The PDK used here is IHP SG13G2 with a modified .lib file: the timing, capacitance and power values were changed, while the .lef, .gds and wire RC files are unchanged. All results below are for the modified .lib, and differ from what the original PDK gives.

## src/rtl/pong_game_ctrl.sv

```systemverilog
// Pong game sequencer: serve timing, paddle hit/miss at edge columns, speed-up, scoring, win detect.
// All outputs registered (one clk after the tick decision); no backpressure, evaluated on tick strobes.
module pong_game_ctrl #(
  parameter int SERVE_TICKS      = 1000,
  parameter int POINT_TICKS      = 500,
  parameter int WIN_SCORE        = 9,
  parameter int PADDLE_H         = 3,
  parameter int SPEED_INIT       = 4,
  parameter int SPEED_MAX        = 15,
  parameter int HITS_PER_SPEEDUP = 4
) (
  input  logic              clk,
  input  logic              reset,
  input  logic              tick,
  input  logic              start,
  input  logic [3:0]        ball_x,
  input  logic [3:0]        ball_y,
  input  logic [3:0]        lpad_y,
  input  logic [3:0]        rpad_y,
  output logic              ball_hold,
  output logic signed [4:0] ball_speed,
  output logic              bounce_x,
  output logic [3:0]        score_l,
  output logic [3:0]        score_r,
  output logic [2:0]        state
);

  localparam logic [2:0] IDLE  = 3'd0;
  localparam logic [2:0] SERVE = 3'd1;
  localparam logic [2:0] PLAY  = 3'd2;
  localparam logic [2:0] POINT = 3'd3;
  localparam logic [2:0] OVER  = 3'd4;

  localparam int TW = 16;
  localparam logic [TW-1:0] SERVE_LD = TW'(SERVE_TICKS);
  localparam logic [TW-1:0] POINT_LD = TW'(POINT_TICKS);
  localparam logic [3:0]    WIN      = 4'(WIN_SCORE);
  localparam logic [5:0]    PAD_H    = 6'(PADDLE_H);
  localparam logic [4:0]    SPD_INIT = 5'(SPEED_INIT);
  localparam logic [4:0]    SPD_MAX  = 5'(SPEED_MAX);
  localparam logic [7:0]    HITS_N   = 8'(HITS_PER_SPEEDUP);

  logic          start_q, serve_dir;
  logic [TW-1:0] timer;
  logic [7:0]    hits;

  logic [2:0]    state_n;
  logic [TW-1:0] timer_n;
  logic [7:0]    hits_n, hits_inc;
  logic          dir_n, bounce_n, hold_n;
  logic [4:0]    speed_n, spd_mag, mag_hit;
  logic [3:0]    score_l_n, score_r_n;
  logic          start_rise, timer_exp, speedup;
  logic          left_edge, right_edge, lhit, rhit;

  always_comb begin
    start_rise = start & ~start_q;
    timer_exp  = (timer <= TW'(1));
    spd_mag    = ball_speed[4] ? (~ball_speed + 5'd1) : ball_speed;
    hits_inc   = hits + 8'd1;
    speedup    = (hits_inc >= HITS_N);
    mag_hit    = (speedup && (spd_mag < SPD_MAX)) ? spd_mag + 5'd1 : spd_mag;
    // 6-bit compare so a paddle near the bottom row cannot wrap around
    lhit       = ({2'b0, ball_y} >= {2'b0, lpad_y}) && ({2'b0, ball_y} < ({2'b0, lpad_y} + PAD_H));
    rhit       = ({2'b0, ball_y} >= {2'b0, rpad_y}) && ({2'b0, ball_y} < ({2'b0, rpad_y} + PAD_H));
    left_edge  = tick && (ball_x == 4'd0) && ball_speed[4];
    right_edge = tick && (ball_x == 4'hF) && !ball_speed[4] && (ball_speed != 5'sd0);

    state_n   = state;
    timer_n   = timer;
    hits_n    = hits;
    dir_n     = serve_dir;
    speed_n   = ball_speed;
    bounce_n  = 1'b0;
    score_l_n = score_l;
    score_r_n = score_r;

    case (state)
      IDLE, OVER: begin
        speed_n = 5'd0;
        if (start_rise) begin
          state_n   = SERVE;
          score_l_n = 4'd0;
          score_r_n = 4'd0;
          dir_n     = 1'b1;
          timer_n   = SERVE_LD;
        end
      end
      SERVE: begin
        speed_n = 5'd0;
        if (tick) begin
          if (timer_exp) begin
            state_n = PLAY;
            hits_n  = 8'd0;
            speed_n = serve_dir ? SPD_INIT : (~SPD_INIT + 5'd1);
          end else begin
            timer_n = timer - TW'(1);
          end
        end
      end
      PLAY: begin
        if (left_edge) begin
          if (lhit) begin
            speed_n  = mag_hit;
            bounce_n = 1'b1;
            hits_n   = speedup ? 8'd0 : hits_inc;
          end else begin
            score_r_n = (score_r == 4'hF) ? score_r : score_r + 4'd1;
            dir_n     = 1'b0;
            speed_n   = 5'd0;
            timer_n   = POINT_LD;
            state_n   = POINT;
          end
        end else if (right_edge) begin
          if (rhit) begin
            speed_n  = ~mag_hit + 5'd1;
            bounce_n = 1'b1;
            hits_n   = speedup ? 8'd0 : hits_inc;
          end else begin
            score_l_n = (score_l == 4'hF) ? score_l : score_l + 4'd1;
            dir_n     = 1'b1;
            speed_n   = 5'd0;
            timer_n   = POINT_LD;
            state_n   = POINT;
          end
        end
      end
      POINT: begin
        speed_n = 5'd0;
        if (tick) begin
          if (timer_exp) begin
            if ((score_l == WIN) || (score_r == WIN)) begin
              state_n = OVER;
            end else begin
              state_n = SERVE;
              timer_n = SERVE_LD;
            end
          end else begin
            timer_n = timer - TW'(1);
          end
        end
      end
      default: begin
        state_n = IDLE;
        speed_n = 5'd0;
      end
    endcase

    hold_n = (state_n == IDLE) || (state_n == SERVE);
  end

  always_ff @(posedge clk or posedge reset) begin
    if (reset) begin
      state      <= IDLE;
      ball_hold  <= 1'b1;
      ball_speed <= 5'sd0;
      bounce_x   <= 1'b0;
      score_l    <= 4'd0;
      score_r    <= 4'd0;
      start_q    <= 1'b0;
      serve_dir  <= 1'b1;
      timer      <= '0;
      hits       <= 8'd0;
    end else begin
      state      <= state_n;
      ball_hold  <= hold_n;
      ball_speed <= $signed(speed_n);
      bounce_x   <= bounce_n;
      score_l    <= score_l_n;
      score_r    <= score_r_n;
      start_q    <= start;
      serve_dir  <= dir_n;
      timer      <= timer_n;
      hits       <= hits_n;
    end
  end

endmodule

```

## config.mk

```make
export PLATFORM = ihp-sg13g2
export DESIGN_NAME = pong_game_ctrl
export DESIGN_NICKNAME = d
export VERILOG_FILES = /design/src/rtl/pong_game_ctrl.sv
export SDC_FILE = /design/constraint.sdc
export NUM_CORES = 1
export LEC_CHECK = 0
export BUFFER_PORTS_ARGS = -buffer_cell sg13g2_buf_2
export CORE_MARGIN = 20
export CORE_UTILIZATION = 45
export DETAILED_ROUTE_END_ITERATION = 8
export GPL_TIMING_DRIVEN = 0
export LIB_FILES = /design/modified/sg13g2_stdcell_typ_1p20V_25C.lib
export PLACE_DENSITY = 0.65
export SYNTH_ARGS = -nofsm -noshare
export SYNTH_HDL_FRONTEND = slang
export SYNTH_SLANG_ARGS = --single-unit
```

## constraint.sdc

```tcl
create_clock -name clk -period 2.4 [get_ports clk]
set_input_delay 0.6 -clock clk [delete_from_list [all_inputs] [get_ports clk]]
set_output_delay 0.6 -clock clk [all_outputs]
set_load 0.02 [all_outputs]
```

## ihp-sg13g2_excerpts/config.mk

```make
# From ihp-sg13g2/config.mk (excerpt)
# A value set with ?= is a default, which the design's own settings replace.
export DONT_USE_CELLS += \
sg13g2_lgcp_1 \
sg13g2_sighold \
sg13g2_slgcp_1 \
sg13g2_dfrbp_2
export IO_PLACER_V ?= Metal2
export IO_PLACER_H ?= Metal3
export MIN_ROUTING_LAYER    ?= Metal2
export MAX_ROUTING_LAYER    ?= Metal5
```

## ihp-sg13g2_excerpts/tech.lef

```lef
# From ihp-sg13g2/lef/sg13g2_tech.lef (excerpt)
LAYER Metal1
  TYPE ROUTING ;
  DIRECTION HORIZONTAL ;
  PITCH 0.42 ;
  WIDTH 0.16 ;
END Metal1
LAYER Metal2
  TYPE ROUTING ;
  DIRECTION VERTICAL ;
  PITCH 0.48 ;
  WIDTH 0.20 ;
END Metal2
LAYER Metal3
  TYPE ROUTING ;
  DIRECTION HORIZONTAL ;
  PITCH 0.42 ;
  WIDTH 0.20 ;
END Metal3
LAYER Metal4
  TYPE ROUTING ;
  DIRECTION VERTICAL ;
  PITCH 0.48 ;
  WIDTH 0.20 ;
END Metal4
LAYER Metal5
  TYPE ROUTING ;
  DIRECTION HORIZONTAL ;
  PITCH 0.42 ;
  WIDTH 0.20 ;
END Metal5
# From ihp-sg13g2/lef/sg13g2_stdcell.lef (excerpt)
SITE CoreSite
  CLASS CORE ;
  SIZE 0.48 BY 3.78 ;
END CoreSite
```

## ihp-sg13g2_excerpts/setRC.tcl

```tcl
# From ihp-sg13g2/setRC.tcl (excerpt)
# kohm/um and pF/um, for estimates until the routed wires are extracted.
set_layer_rc -layer Metal2 -resistance 2.53519E-03 -capacitance 1.69121E-04
set_layer_rc -layer Metal3 -resistance 1.54329E-03 -capacitance 1.82832E-04
set_layer_rc -layer Metal4 -resistance 6.31424E-04 -capacitance 1.66454E-04
set_layer_rc -layer Metal5 -resistance 6.84051E-04 -capacitance 8.57431E-05
set_wire_rc -signal -resistance 2.07259E-03 -capacitance 1.73072E-04
set_wire_rc -clock -resistance 2.48603E-03 -capacitance 1.44812E-04
```

## ihp-sg13g2_excerpts/modified/cells.lib

```liberty
/* Modified .lib (not the original IHP SG13G2 values) */
/* An excerpt, not the whole library; the values are the modified ones that the flow read. Cells:
   for some kinds of gate, the type with the most instances after synthesis of the first run. Some
   cells of the worst setup path after synthesis of the first run are included. Delay tables are
   given for some arcs of that path, cut to the rows and columns near its slews and loads. Of an
   arc's conditions, only those that set its delay on the path are kept. Further tables are
   examples, with their first few index points only. Everything else is left out. */
/* /design/modified/sg13g2_stdcell_typ_1p20V_25C.lib (modified) */
library (sg13g2_stdcell_typ_1p20V_25C) {
  delay_model : table_lookup;
  capacitive_load_unit (1,pf);
  leakage_power_unit : "1pW";
  time_unit : "1ns";
  voltage_unit : "1V";
  input_threshold_pct_fall : 50;
  input_threshold_pct_rise : 50;
  nom_voltage : 1.2;
  output_threshold_pct_fall : 50;
  output_threshold_pct_rise : 50;
  slew_lower_threshold_pct_fall : 20;
  slew_lower_threshold_pct_rise : 20;
  slew_upper_threshold_pct_fall : 80;
  slew_upper_threshold_pct_rise : 80;
  power_lut_template (POWER_7x7ds1) {
    variable_1 : input_transition_time;
    variable_2 : total_output_net_capacitance;
  }
  lu_table_template (TIMING_DELAY_7x7ds1) {
    variable_1 : input_net_transition;
    variable_2 : total_output_net_capacitance;
  }
  power_lut_template (passive_POWER_7x1ds1) {
    variable_1 : input_transition_time;
  }
  cell (sg13g2_a21o_1) {
    area : 12.7008;
    pin (X) {
      direction : "output";
      function : "((A1*A2)+B1)";
      timing () {
        related_pin : "A2";
        timing_sense : positive_unate;
        timing_type : combinational;
        when : "!B1";
        cell_rise (TIMING_DELAY_7x7ds1) {
          index_1 ("0.0186, 0.0966");
          index_2 ("0.001, 0.0234");
          values ( \
            "0.0685996, 0.125775", \
            "0.0955079, 0.153027" \
          );
        }
      }
    }
    pin (A1) {
      direction : "input";
      capacitance : 0.00304369;
      rise_capacitance : 0.00303518;
      fall_capacitance : 0.00305221;
    }
    pin (A2) {
      direction : "input";
      capacitance : 0.00314422;
      rise_capacitance : 0.00319356;
      fall_capacitance : 0.00309487;
    }
    pin (B1) {
      direction : "input";
      capacitance : 0.00294743;
      rise_capacitance : 0.00301948;
      fall_capacitance : 0.00287539;
    }
  }
  cell (sg13g2_a21oi_1) {
    area : 9.072;
    cell_leakage_power : 137.372;
    pin (Y) {
      direction : "output";
      function : "!((A1*A2)+B1)";
      internal_power () {
        related_pin : "B1";
        rise_power (POWER_7x7ds1) {
          index_1 ("0.0186, 0.0966, 0.174");
          index_2 ("0.001, 0.0234");
          values ( \
            "0.00216068, 0.00259179", \
            "0.00210341, 0.00235201", \
            "0.00225179, 0.00227825" \
          );
        }
      }
    }
    pin (A1) {
      direction : "input";
      capacitance : 0.00337559;
      rise_capacitance : 0.00334423;
      fall_capacitance : 0.00340695;
    }
    pin (A2) {
      direction : "input";
      capacitance : 0.00341543;
      rise_capacitance : 0.00346732;
      fall_capacitance : 0.00336354;
    }
    pin (B1) {
      direction : "input";
      capacitance : 0.00322368;
      rise_capacitance : 0.00330266;
      fall_capacitance : 0.00314472;
    }
  }
  cell (sg13g2_and2_1) {
    area : 9.072;
    cell_leakage_power : 159.628;
    pin (X) {
      direction : "output";
      function : "(A*B)";
      timing () {
        related_pin : "A";
        timing_sense : positive_unate;
        timing_type : combinational;
        cell_rise (TIMING_DELAY_7x7ds1) {
          index_1 ("0.0186, 0.0966, 0.174");
          index_2 ("0.001, 0.0234, 0.039");
          values ( \
            "0.0629826, 0.128328, 0.169846", \
            "0.0935628, 0.159833, 0.201278", \
            "0.11363, 0.180685, 0.222346" \
          );
        }
      }
    }
    pin (A) {
      direction : "input";
      capacitance : 0.00292394;
      rise_capacitance : 0.00292603;
      fall_capacitance : 0.00292185;
    }
    pin (B) {
      direction : "input";
      capacitance : 0.00291654;
      rise_capacitance : 0.00297792;
      fall_capacitance : 0.00285515;
    }
  }
  cell (sg13g2_buf_1) {
    area : 7.2576;
    cell_leakage_power : 154.444;
    pin (X) {
      direction : "output";
      function : "A";
    }
    pin (A) {
      direction : "input";
      capacitance : 0.00251236;
      rise_capacitance : 0.00254493;
      fall_capacitance : 0.0024798;
    }
  }
  cell (sg13g2_buf_4) {
    area : 14.5152;
    pin (X) {
      direction : "output";
      function : "A";
      timing () {
        related_pin : "A";
        timing_sense : positive_unate;
        timing_type : combinational;
        cell_rise (TIMING_DELAY_7x7ds1) {
          index_1 ("0.0186, 0.0966");
          index_2 ("0.001, 0.0936");
          values ( \
            "0.0559815, 0.115713", \
            "0.088924, 0.14959" \
          );
        }
      }
    }
    pin (A) {
      direction : "input";
      capacitance : 0.00410939;
      rise_capacitance : 0.00428371;
      fall_capacitance : 0.00393507;
    }
  }
  cell (sg13g2_dfrbpq_1) {
    area : 48.9888;
    cell_leakage_power : 581.988;
    pin (Q) {
      direction : "output";
      function : "IQ";
      timing () {
        related_pin : "CLK";
        timing_sense : non_unate;
        timing_type : rising_edge;
        cell_rise (TIMING_DELAY_7x7ds1) {
          index_1 ("0.0186, 0.0966, 0.174");
          index_2 ("0.001, 0.0234");
          values ( \
            "0.192264, 0.272514", \
            "0.238476, 0.319433", \
            "0.270049, 0.350857" \
          );
        }
      }
    }
    pin (CLK) {
      direction : "input";
      capacitance : 0.00379446;
      rise_capacitance : 0.00406801;
      fall_capacitance : 0.00347532;
      internal_power () {
        rise_power (passive_POWER_7x1ds1) {
          index_1 ("0.0186, 0.0966");
          values ( \
            "0.0104945, 0.0101275" \
          );
        }
      }
    }
    pin (D) {
      direction : "input";
      capacitance : 0.00194488;
      rise_capacitance : 0.00193106;
      fall_capacitance : 0.00195872;
    }
    pin (RESET_B) {
      direction : "input";
      capacitance : 0.00696872;
      rise_capacitance : 0.00698233;
      fall_capacitance : 0.00695738;
    }
    ff (IQ,IQN) {
      clear : "RESET_B'";
      clocked_on : "CLK";
      next_state : "D";
    }
  }
  cell (sg13g2_inv_1) {
    area : 5.4432;
    cell_leakage_power : 74.3438;
    pin (Y) {
      direction : "output";
      function : "!(A)";
      timing () {
        related_pin : "A";
        timing_sense : negative_unate;
        timing_type : combinational;
        cell_rise (TIMING_DELAY_7x7ds1) {
          index_1 ("0.0186, 0.0966, 0.174");
          index_2 ("0.001, 0.0234, 0.039");
          values ( \
            "0.0238551, 0.0984804, 0.148639", \
            "0.0462067, 0.14776, 0.199917", \
            "0.0573728, 0.186795, 0.245035" \
          );
        }
      }
    }
    pin (A) {
      direction : "input";
      capacitance : 0.00364166;
      rise_capacitance : 0.00370738;
      fall_capacitance : 0.00357595;
    }
  }
  cell (sg13g2_mux2_1) {
    area : 18.144;
    cell_leakage_power : 354.728;
    pin (X) {
      direction : "output";
      function : "(!S*A0)+(S*A1)";
      timing () {
        related_pin : "A0";
        timing_sense : positive_unate;
        timing_type : combinational;
        cell_rise (TIMING_DELAY_7x7ds1) {
          index_1 ("0.0186, 0.0966, 0.174");
          index_2 ("0.001, 0.0234, 0.039");
          values ( \
            "0.0964255, 0.182619, 0.236797", \
            "0.13977, 0.226369, 0.280665", \
            "0.169266, 0.256955, 0.311426" \
          );
        }
      }
    }
    pin (A0) {
      direction : "input";
      capacitance : 0.00319763;
      rise_capacitance : 0.00324646;
      fall_capacitance : 0.00314879;
    }
    pin (A1) {
      direction : "input";
      capacitance : 0.0033173;
      rise_capacitance : 0.00336594;
      fall_capacitance : 0.00326867;
    }
    pin (S) {
      direction : "input";
      capacitance : 0.00580786;
      rise_capacitance : 0.00586108;
      fall_capacitance : 0.00575463;
    }
  }
  cell (sg13g2_nand2_1) {
    area : 7.2576;
    cell_leakage_power : 138.118;
    pin (Y) {
      direction : "output";
      function : "!(A*B)";
    }
    pin (A) {
      direction : "input";
      capacitance : 0.0031168;
      rise_capacitance : 0.00316185;
      fall_capacitance : 0.00307176;
    }
    pin (B) {
      direction : "input";
      capacitance : 0.00321637;
      rise_capacitance : 0.00334371;
      fall_capacitance : 0.00308902;
    }
  }
  cell (sg13g2_nand2_2) {
    area : 10.8864;
    pin (Y) {
      direction : "output";
      function : "!(A*B)";
      timing () {
        related_pin : "B";
        timing_sense : negative_unate;
        timing_type : combinational;
        cell_fall (TIMING_DELAY_7x7ds1) {
          index_1 ("0.3294, 0.6408");
          index_2 ("0.001, 0.0468");
          values ( \
            "0.0760708, 0.220546", \
            "0.0949596, 0.290998" \
          );
        }
      }
    }
    pin (A) {
      direction : "input";
      capacitance : 0.00603895;
      rise_capacitance : 0.00613896;
      fall_capacitance : 0.00593895;
    }
    pin (B) {
      direction : "input";
      capacitance : 0.00617018;
      rise_capacitance : 0.00642849;
      fall_capacitance : 0.00591187;
    }
  }
  cell (sg13g2_nand2b_2) {
    area : 14.5152;
    pin (Y) {
      direction : "output";
      function : "!(!A_N*B)";
      timing () {
        related_pin : "A_N";
        timing_sense : positive_unate;
        timing_type : combinational;
        cell_rise (TIMING_DELAY_7x7ds1) {
          index_1 ("0.0186, 0.0966");
          index_2 ("0.001, 0.0468");
          values ( \
            "0.0590733, 0.11852", \
            "0.0933632, 0.153357" \
          );
        }
      }
    }
    pin (A_N) {
      direction : "input";
      capacitance : 0.00237565;
      rise_capacitance : 0.00241066;
      fall_capacitance : 0.00234066;
    }
    pin (B) {
      direction : "input";
      capacitance : 0.00606491;
      rise_capacitance : 0.00616505;
      fall_capacitance : 0.00596478;
    }
  }
  cell (sg13g2_nor2_1) {
    area : 7.2576;
    cell_leakage_power : 78.7773;
    pin (Y) {
      direction : "output";
      function : "!(A+B)";
    }
    pin (A) {
      direction : "input";
      capacitance : 0.00322312;
      rise_capacitance : 0.00319291;
      fall_capacitance : 0.00325333;
    }
    pin (B) {
      direction : "input";
      capacitance : 0.0030942;
      rise_capacitance : 0.00317234;
      fall_capacitance : 0.00301606;
    }
  }
  cell (sg13g2_nor4_2) {
    area : 21.7728;
    pin (Y) {
      direction : "output";
      function : "!(A+B+C+D)";
      timing () {
        related_pin : "D";
        timing_sense : negative_unate;
        timing_type : combinational;
        cell_rise (TIMING_DELAY_7x7ds1) {
          index_1 ("0.0186, 0.0966, 0.174");
          index_2 ("0.001, 0.0468");
          values ( \
            "0.0678698, 0.370506", \
            "0.0943255, 0.398429", \
            "0.113807, 0.428191" \
          );
        }
      }
    }
    pin (A) {
      direction : "input";
      capacitance : 0.00610441;
      rise_capacitance : 0.00603389;
      fall_capacitance : 0.00617492;
    }
    pin (B) {
      direction : "input";
      capacitance : 0.00606019;
      rise_capacitance : 0.0060418;
      fall_capacitance : 0.00607857;
    }
    pin (C) {
      direction : "input";
      capacitance : 0.00601238;
      rise_capacitance : 0.00604216;
      fall_capacitance : 0.00598261;
    }
    pin (D) {
      direction : "input";
      capacitance : 0.00586601;
      rise_capacitance : 0.0060618;
      fall_capacitance : 0.00567022;
    }
  }
  cell (sg13g2_o21ai_1) {
    area : 9.072;
    cell_leakage_power : 230.485;
    pin (Y) {
      direction : "output";
      function : "!((A1+A2)*B1)";
      timing () {
        related_pin : "A1";
        timing_sense : negative_unate;
        timing_type : combinational;
        cell_rise (TIMING_DELAY_7x7ds1) {
          index_1 ("0.0186, 0.0966");
          index_2 ("0.001, 0.0234");
          values ( \
            "0.070852, 0.237045", \
            "0.101069, 0.271394" \
          );
        }
      }
      internal_power () {
        related_pin : "B1";
        rise_power (POWER_7x7ds1) {
          index_1 ("0.0186, 0.0966, 0.174");
          index_2 ("0.001, 0.0234");
          values ( \
            "0.00177792, 0.00231708", \
            "0.00161691, 0.00206929", \
            "0.00177258, 0.00191743" \
          );
        }
      }
    }
    pin (A1) {
      direction : "input";
      capacitance : 0.00333783;
      rise_capacitance : 0.00342954;
      fall_capacitance : 0.00324613;
    }
    pin (A2) {
      direction : "input";
      capacitance : 0.00330719;
      rise_capacitance : 0.00349226;
      fall_capacitance : 0.00312212;
    }
    pin (B1) {
      direction : "input";
      capacitance : 0.00317753;
      rise_capacitance : 0.00326662;
      fall_capacitance : 0.00308844;
    }
  }
  cell (sg13g2_or2_1) {
    area : 9.072;
    cell_leakage_power : 241.28;
    pin (X) {
      direction : "output";
      function : "(A+B)";
      timing () {
        related_pin : "A";
        timing_sense : positive_unate;
        timing_type : combinational;
        cell_fall (TIMING_DELAY_7x7ds1) {
          index_1 ("0.0186, 0.0966, 0.174");
          index_2 ("0.001, 0.0234");
          values ( \
            "0.12611, 0.214031", \
            "0.16604, 0.255079", \
            "0.193929, 0.285257" \
          );
        }
      }
    }
    pin (A) {
      direction : "input";
      capacitance : 0.00367844;
      rise_capacitance : 0.00366436;
      fall_capacitance : 0.0036925;
    }
    pin (B) {
      direction : "input";
      capacitance : 0.00342271;
      rise_capacitance : 0.00349995;
      fall_capacitance : 0.00334545;
    }
  }
  cell (sg13g2_xnor2_1) {
    area : 14.5152;
    cell_leakage_power : 194.767;
    pin (Y) {
      direction : "output";
      function : "!(A^B)";
      timing () {
        related_pin : "A";
        timing_sense : non_unate;
        timing_type : combinational;
        cell_rise (TIMING_DELAY_7x7ds1) {
          index_1 ("0.0186, 0.0966, 0.174");
          index_2 ("0.001, 0.0234, 0.039");
          values ( \
            "0.0527642, 0.180823, 0.268057", \
            "0.0794797, 0.212026, 0.299613", \
            "0.0960758, 0.238976, 0.32732" \
          );
        }
      }
    }
    pin (A) {
      direction : "input";
      capacitance : 0.00573423;
      rise_capacitance : 0.00576808;
      fall_capacitance : 0.00570037;
    }
    pin (B) {
      direction : "input";
      capacitance : 0.00519008;
      rise_capacitance : 0.0052118;
      fall_capacitance : 0.00516835;
    }
  }
}
```

The following results are with the modified .lib, not the original.
# Cells and area after synthesis of the first run, for the excerpt's cell types

Cells by type:

| library cell     | count | area of all instances (µm²) |
|---|---|---|
| o21ai_1          | 59    | 535.2 |
| dfrbpq_1         | 38    | 1861.6 |
| a21oi_1          | 28    | 254.0 |
| nor2_1           | 26    | 188.7 |
| nand2_1          | 24    | 174.2 |
| inv_1            | 22    | 119.8 |
| a21o_1           | 17    | 215.9 |
| and2_1           | 13    | 117.9 |
| buf_1            | 8     | 58.1 |
| or2_1            | 7     | 63.5 |
| nor4_2           | 4     | 87.1 |
| buf_4            | 3     | 43.5 |
| xnor2_1          | 2     | 29.0 |
| nand2_2          | 2     | 21.8 |
| mux2_1           | 1     | 18.1 |
| nand2b_2         | 1     | 14.5 |
| other types (19) | 102   | 1126.4 |
| all cells        | 357   | 4929.3 |

# Cell delays on the worst setup path before layout of the first run

Ideal clock, no wire load.

Path kind: in2reg
Arrival at the input port: 0.6000 ns

Arcs:

| library cell | timing arc | transitions | input slew (ns) | load capacitance (pF) | cell delay (ns) | output arrival (ns) |
|---|---|---|---|---|---|---|
| or2_1        | A->X       | fall->fall  | 0.0000          | 0.0057                | 0.1349          | 0.7349 |
| nor4_2       | D->Y       | fall->rise  | 0.0481          | 0.0349                | 0.3025          | 1.0374 |
| nand2_2      | B->Y       | rise->fall  | 0.3792          | 0.0088                | 0.1051          | 1.1425 |
| nor4_2       | D->Y       | fall->rise  | 0.0696          | 0.0098                | 0.1433          | 1.2858 |
| a21o_1       | B1->X      | rise->rise  | 0.1600          | 0.0043                | 0.0928          | 1.3786 |
| buf_4        | A->X       | rise->rise  | 0.0294          | 0.0295                | 0.0790          | 1.4576 |
| nand2b_2     | A_N->Y     | rise->rise  | 0.0368          | 0.0200                | 0.0918          | 1.5494 |
| buf_8        | A->X       | rise->rise  | 0.0507          | 0.0329                | 0.0664          | 1.6157 |
| a21o_1       | A2->X      | rise->rise  | 0.0246          | 0.0019                | 0.0730          | 1.6888 |

Data arrival time: 1.6888 ns
Required time: 2.2572 ns
Setup slack: 0.5685 ns

The following results are with the modified .lib, not the original.
==> results of run 1 <==
worst max path at each step:
stage	start	to	slack, ns
after detailed placement	rpad_y[1]	timer[12]$_DFFE_PP0P_	0.03
after floorplan	reset	ball_hold$_DFF_PP1_	0.44
after global routing	state[1]$_DFF_PP0_	timer[3]$_DFFE_PP0P_	0.08
after CTS	state[1]$_DFF_PP0_	timer[12]$_DFFE_PP0P_	0.22
final	ball_x[1]	timer[12]$_DFFE_PP0P_	0.20
after global placement	reset	bounce_x$_DFF_PP0_	0.04
per-layer routing:
metal	global-route usage, %	wire [um]
Metal5	0	0
Metal2	17.33	5318
Metal3	10.51	4521
Metal4	0.1965	380
state kept, by name (all words and copies together), names as in the netlist:
signal      flops
score_r         4
ball_hold       1
state           3
start_q         1
ball_speed      5
timer          16
hits            2
score_l         4
serve_dir       1
bounce_x        1
cells in the final DEF (no fill, tap or decap), types with 2 or more instances in the layout:
master / synthesis / layout
nand3_1: 13 / 13
nor2_1: 26 / 26
or2_1: 7 / 7
inv_1: 22 / 22
nor2b_1: 14 / 14
or3_1: 4 / 4
a22oi_1: 10 / 10
xnor2_1: 2 / 2
buf_4: 3 / 14
or4_1: 4 / 4
and2_1: 13 / 13
and3_1: 3 / 3
nor4_2: 4 / 4
inv_2: 2 / 2
nor4_1: 2 / 2
nor3_1: 10 / 10
nor3_2: 3 / 3
o21ai_1: 59 / 59
a21o_1: 17 / 17
buf_1: 8 / 28
buf_2: 2 / 39
dfrbpq_1: 38 / 38
a221oi_1: 10 / 10
nand2_1: 24 / 24
a21oi_1: 28 / 28
nand3b_1: 8 / 8
nand2b_1: 12 / 12
nand2_2: 2 / 2
power by group through the flow:
stage	Clock, uW	Sequential (uW)	Combinational, uW
final	314	894	147
after global routing	348	897	164
after CTS	324	893	147
after detailed placement	0	902	146
after global placement	0	903	138
after floorplan	0	893	105
layout make-up:
cell class / count / area, um^2 / share of cell area (%)
repair buffers: 57 / 480.8 / 8.632
inverters: 24 / 134.3 / 2.410
multi-input cells: 281 / 2791 / 50.10
plain buffers: 14 / 143.3 / 2.573
flip-flops and latches: 38 / 1862 / 33.42
clock buffers: 11 / 159.7 / 2.866
cell families after synthesis:
group | Yosys count
XOR/XNOR | 3
AO/OA/AOI/OAI | 124
flip-flops | 38
buffers and inverters | 38
multiplexers | 1
AND/OR/NAND/NOR | 153
through the flow:
step | cells | utilization, %
after floorplan | 357 | -
after global placement | 394 | 51.44
after detailed placement | 414 | 52.85
after CTS | 425 | 54.41
after global routing | 425 | 54.41
final | 425 | 54.41
worst max-delay path, delay by kind of cell:
kind | cells | cell delay, ns
buffers and inverters | 6 | 0.65
AND/OR/NAND/NOR | 5 | 0.76
AO/OA/AOI/OAI | 2 | 0.23
==> results_dict.tcl, run 1 <==
set metrics [dict create \
    die_h_um 144.7 \
    crit_fanout 8 \
    area_growth_pct 12.99 \
    first_iter_violations 173 \
    synthCells 357 \
    p_int_uw 1061 \
    switchingPower_uw 294.6 \
    core.rowCount 26 \
    vias 2744 \
    reg2reg_setup_slack_ns 0.22 \
    ant_nets 0 \
    final_nets 445 \
    timing.rr.start "state[1]$_DFF_PP0_" \
    p_seq_share_pct 66.0 \
    cts_buffers 9 \
    worst_setup_path_start_kind "primary input" \
    ys_top_cells_by_area "dfrbpq_1, o21ai_1, a21oi_1" \
    hpwlAfterDp_um 7942 \
    worstPathArrival_ns 2.24 \
    finClkSkew_ns 0.002898 \
    clock.fmax_mhz 454.6 \
    core_um2 10240 \
    min_from "timer[15]$_DFFE_PP0P_" \
    synthSimpleGateAreaFrac_pct 29.81 \
    overflow 0 \
    cts_tree "done" \
    setup_ws_ns 0.2001 \
    cpMostUsedCell "buf_1" \
    yosys.area.top_type "dfrbpq_1" \
    worstPathRequired_ns 2.44 \
    antennaDiodeCount 0 \
    clk_pin_slew_worst_paths_ns 0.04 \
    synth_compound_area_share_pct 25.54 \
    syn_nets 377 \
    wirelength_um 10220 \
    cts_max_level 3 \
    root_buffer "buf_4" \
    cts_setup_buffers 0 \
    post-route-cell-area_um2 5570 \
    drv_fanout 0 \
    synth_comb_area_leader "simple AND/OR/NAND/NOR gates" \
    drcViolationCount 0 \
    slew_headroom_pct 82.55 \
    holdPathStages 2 \
    outcome "complete, no violations" \
    drive_above_1_share_pct 16.00 \
    wire_per_inst_um 24.04 \
    cts_resized 0 \
    hp-class "reg -> reg" \
    r2r-end "timer[12]$_DFFE_PP0P_" \
    p_clk_share_pct 23.2 \
    maxCapViolCount 0 \
    share_comb_of_total_power_pct 10.8 \
    synth_common_cells "o21ai_1, dfrbpq_1, a21oi_1" \
    gp_congestion 0.4991 \
    dr.pass1.iters 4 \
    swShare_pct 21.73 \
    pre_cts_ws_ns 0.03422 \
    synth_xor_area_share_pct 0.8834 \
    postCtsHoldBufs 0 \
    r2r_cells 14 \
    vias_per_cell 6.456 \
    nFillCells 616 \
    muxShareOfSynthArea_pct 0.3681 \
    grt_max_degree 9 \
    setup.worst_path.end_class "flop" \
    fin_crit_sh_pct 91.66 \
    synth_seq_area_share_pct 37.77 \
    ys_types 35 \
    yosys.area.top_type_share_pct 37.77 \
    clockBufferDepth 2 \
    antenna_found_initial 0 \
    cpPeakStageDelay_ns 0.22 \
    die_x_um 144.7 \
    total_power_uw 1356 \
    synth_ff_type "dfrbpq_1" \
    fin_crit_ns 2.200 \
    clk_latency_ns 0.18 \
    rsz0062_at_grt "false" \
    boundaryPins 38 \
    vdd_ir_drop_max_mv 2.692 \
    synth.avg_cell_area_um2 13.81 \
    slew_viol_final 0 \
    grt_pass1_wl_um 16780 \
    hold_ws_ns 0.3428 \
    cts_sinks 38 \
    whs_endpoint "timer[15]$_DFFE_PP0P_" \
    final.setup.tns_ns 0 \
    hold_violations 0 \
    start_util_pct 48.16 \
    leakagePower_uw 0.4584 \
    grt_pass1_vias 2797 \
    place_area_um2 5411 \
    syn_area_um2 4930 \
    port_buffers 37 \
    grt.total_usage_pct 6.797 \
    worst_path_max_delay_cell "nor4_2" \
    critical_path_class "in -> reg" \
    pwr_density_cell_nw_per_um2 243.4 \
    yosysMostFrequentCell "o21ai_1" \
    synth_warnings 1 \
    setup-violations-final 0 \
    ys_seq_elements 38 \
    worstMarginPinSlew_ns 0.4376 \
    taps 0 \
    crit_chain "buf_2 -> or2_1 -> nor4_2 -> buf_1 -> nand2_2 -> nor4_2 -> a21o_1 -> buf_4 -> buf_1 -> nand2b_2 -> buf_8 -> buf_1 -> a21o_1" \
    die-area_um2 20930 \
]
Note: power is estimated with default switching activity, not from simulation.
==> run 2, diff against run 1 <==
--- a/config.mk
+++ b/config.mk
@@ -11,7 +11,7 @@
 export DETAILED_ROUTE_END_ITERATION = 8
 export GPL_TIMING_DRIVEN = 0
 export LIB_FILES = /design/modified/sg13g2_stdcell_typ_1p20V_25C.lib
-export PLACE_DENSITY = 0.65
+export PLACE_DENSITY = 0.67
 export SYNTH_ARGS = -nofsm -noshare
 export SYNTH_HDL_FRONTEND = slang
 export SYNTH_SLANG_ARGS = --single-unit
The following results are with the modified .lib, not the original.
==> results_dict.tcl, run 2 (synthesized netlist as in run 1, its figures left out) <==
set metrics [dict create \
    outcome "complete, no violations" \
    slew_viol_final 0 \
    r2r-end "timer[11]$_DFFE_PP0P_" \
    start_util_pct 48.16 \
    r2r_cells 14 \
    die_x_um 144.7 \
    crit_fanout 8 \
    root_buffer "buf_4" \
    antenna_found_initial 0 \
    final_util_pct 54.41 \
    ant_nets 0 \
    final_cell_count_no_fill 425 \
    clk_pin_slew_worst_paths_ns 0.04 \
    vias 2789 \
    taps 0 \
    drcViolationCount 0 \
    crit_chain "buf_2 -> or2_1 -> nor4_2 -> buf_1 -> nand2_2 -> nor4_2 -> a21o_1 -> buf_4 -> buf_1 -> nand2b_2 -> buf_8 -> buf_1 -> a21o_1" \
    fin_crit_sh_pct 91.05 \
    worstMarginPinSlew_ns 0.4369 \
    final.setup.tns_ns 0 \
    cts_sinks 38 \
    clock.fmax_mhz 457.6 \
    worst_path_max_delay_cell "nor4_2" \
    cts_resized 0 \
    seqCellArea_um2 1862 \
    wire_per_inst_um 24.10 \
    worst_setup_path_start_kind "primary input" \
    hold_violations 0 \
    reg2reg_setup_slack_ns 0.26 \
    grt_pass1_vias 2719 \
    final_cell_mix "o21ai_1, buf_2, dfrbpq_1" \
    boundaryPins 38 \
    multi_input_area_um2 2791 \
    area_growth_pct 12.99 \
    top_register "timer" \
    rsz0062_at_grt "false" \
    final_nets 445 \
    setup.worst_path.end_class "flop" \
    maxCapViolCount 0 \
    final_common_cell "o21ai_1" \
    vias_per_cell 6.562 \
    grt_max_degree 9 \
    worstPathArrival_ns 2.23 \
    cts_setup_buffers 0 \
    die_h_um 144.7 \
    dp.cells 414 \
    nFillCells 616 \
    cpPeakStageDelay_ns 0.19 \
    setup-violations-final 0 \
    fin_crit_ns 2.185 \
    largest_register_ffs 16 \
    drive_above_1_share_pct 16.00 \
    pwr_density_cell_nw_per_um2 244.7 \
    cts_buffers 9 \
    core_um2 10240 \
    grt_pass1_wl_um 16610 \
    worstPathRequired_ns 2.44 \
    hpwlAfterDp_um 8061 \
    leakagePower_uw 0.4584 \
    vdd_ir_drop_max_mv 4.122 \
    first_iter_violations 205 \
    grt.total_usage_pct 6.764 \
    cts_max_level 3 \
    critical_path_class "in -> reg" \
    timing.rr.start "state[1]$_DFF_PP0_" \
    postCtsHoldBufs 0 \
    drv_fanout 0 \
    overflow 0 \
    startpoint "ball_x[1]" \
    clk_latency_ns 0.18 \
    cpMostUsedCell "buf_1" \
    port_buffers 37 \
    gp_congestion 0.5036 \
    finClkSkew_ns 0.004088 \
    die-area_um2 20930 \
    dr.pass1.iters 4 \
    worstSetupEndpoint "timer[11]$_DFFE_PP0P_" \
    cts_tree "done" \
    slew_headroom_pct 82.58 \
    hp-class "reg -> reg" \
    core.rowCount 26 \
    wirelength_um 10240 \
    top_regs "timer x16, ball_speed x5" \
    antennaDiodeCount 0 \
    clockBufferDepth 2 \
]
[run 2: cell counts in the layout (fill, tap and decap cells not counted)]
Identical to the previous run, type by type.
[run 2: per-stage QoR]
| stage | area [um^2] | total power [uW] | setup WS [ns] | hold WS (ns) |
|---|---|---|---|---|
| after floorplan | 4930 | 998.3 | 0.4371 | 0.3026 |
| after global placement | 5265 | 1041 | 0.04604 | 0.3248 |
| after detailed placement | 5411 | 1047 | 0.02543 | 0.3221 |
| after CTS | 5570 | 1362 | 0.2135 | 0.3348 |
| after global routing | 5570 | 1409 | 0.1037 | 0.3658 |
| final | 5570 | 1363 | 0.2147 | 0.3373 |
[run 2: cell type report]
class,count,area share [%]
Multi-Input combinational cell,281,50.10
Sequential cell,38,33.42
Timing Repair Buffer,57,8.632
Clock buffer,11,2.866
Buffer,14,2.573
Inverter,24,2.410
[run 2: report_power, final]
group / internal, uW / switching (uW) / total [uW]
clock network: 143 / 176 / 320
logic: 61.1 / 85.6 / 147
registers: 856 / 40.1 / 897
[run 2: critical path, delay by kind of cell]
kind,cells,cell delay [ns]
AOI/OAI and AO/OA,2,0.23
buffers and inverters,6,0.65
and+or+nand+nor,5,0.73
[run 2: per-layer routing]
layer   routed length [um]  up-vias  GRT usage [%]
Metal1                   -     1430              -
Metal2                5520     1287          17.62
Metal3                4380       70          10.33
Metal4                 334        2              0
Metal5                   7        -              0
[run 2: worst min path at each step]
stage / from / end / slack, ns / cells past startpoint
2_1_floorplan: timer[15]$_DFFE_PP0P_ / timer[15]$_DFFE_PP0P_ / 0.30 / 2
3_3_place_gp: timer[15]$_DFFE_PP0P_ / timer[15]$_DFFE_PP0P_ / 0.32 / 2
3_5_place_dp: timer[15]$_DFFE_PP0P_ / timer[15]$_DFFE_PP0P_ / 0.32 / 2
4_1_cts: timer[15]$_DFFE_PP0P_ / timer[15]$_DFFE_PP0P_ / 0.33 / 2
5_1_grt: timer[15]$_DFFE_PP0P_ / timer[15]$_DFFE_PP0P_ / 0.37 / 2
6_report: timer[15]$_DFFE_PP0P_ / timer[15]$_DFFE_PP0P_ / 0.34 / 2
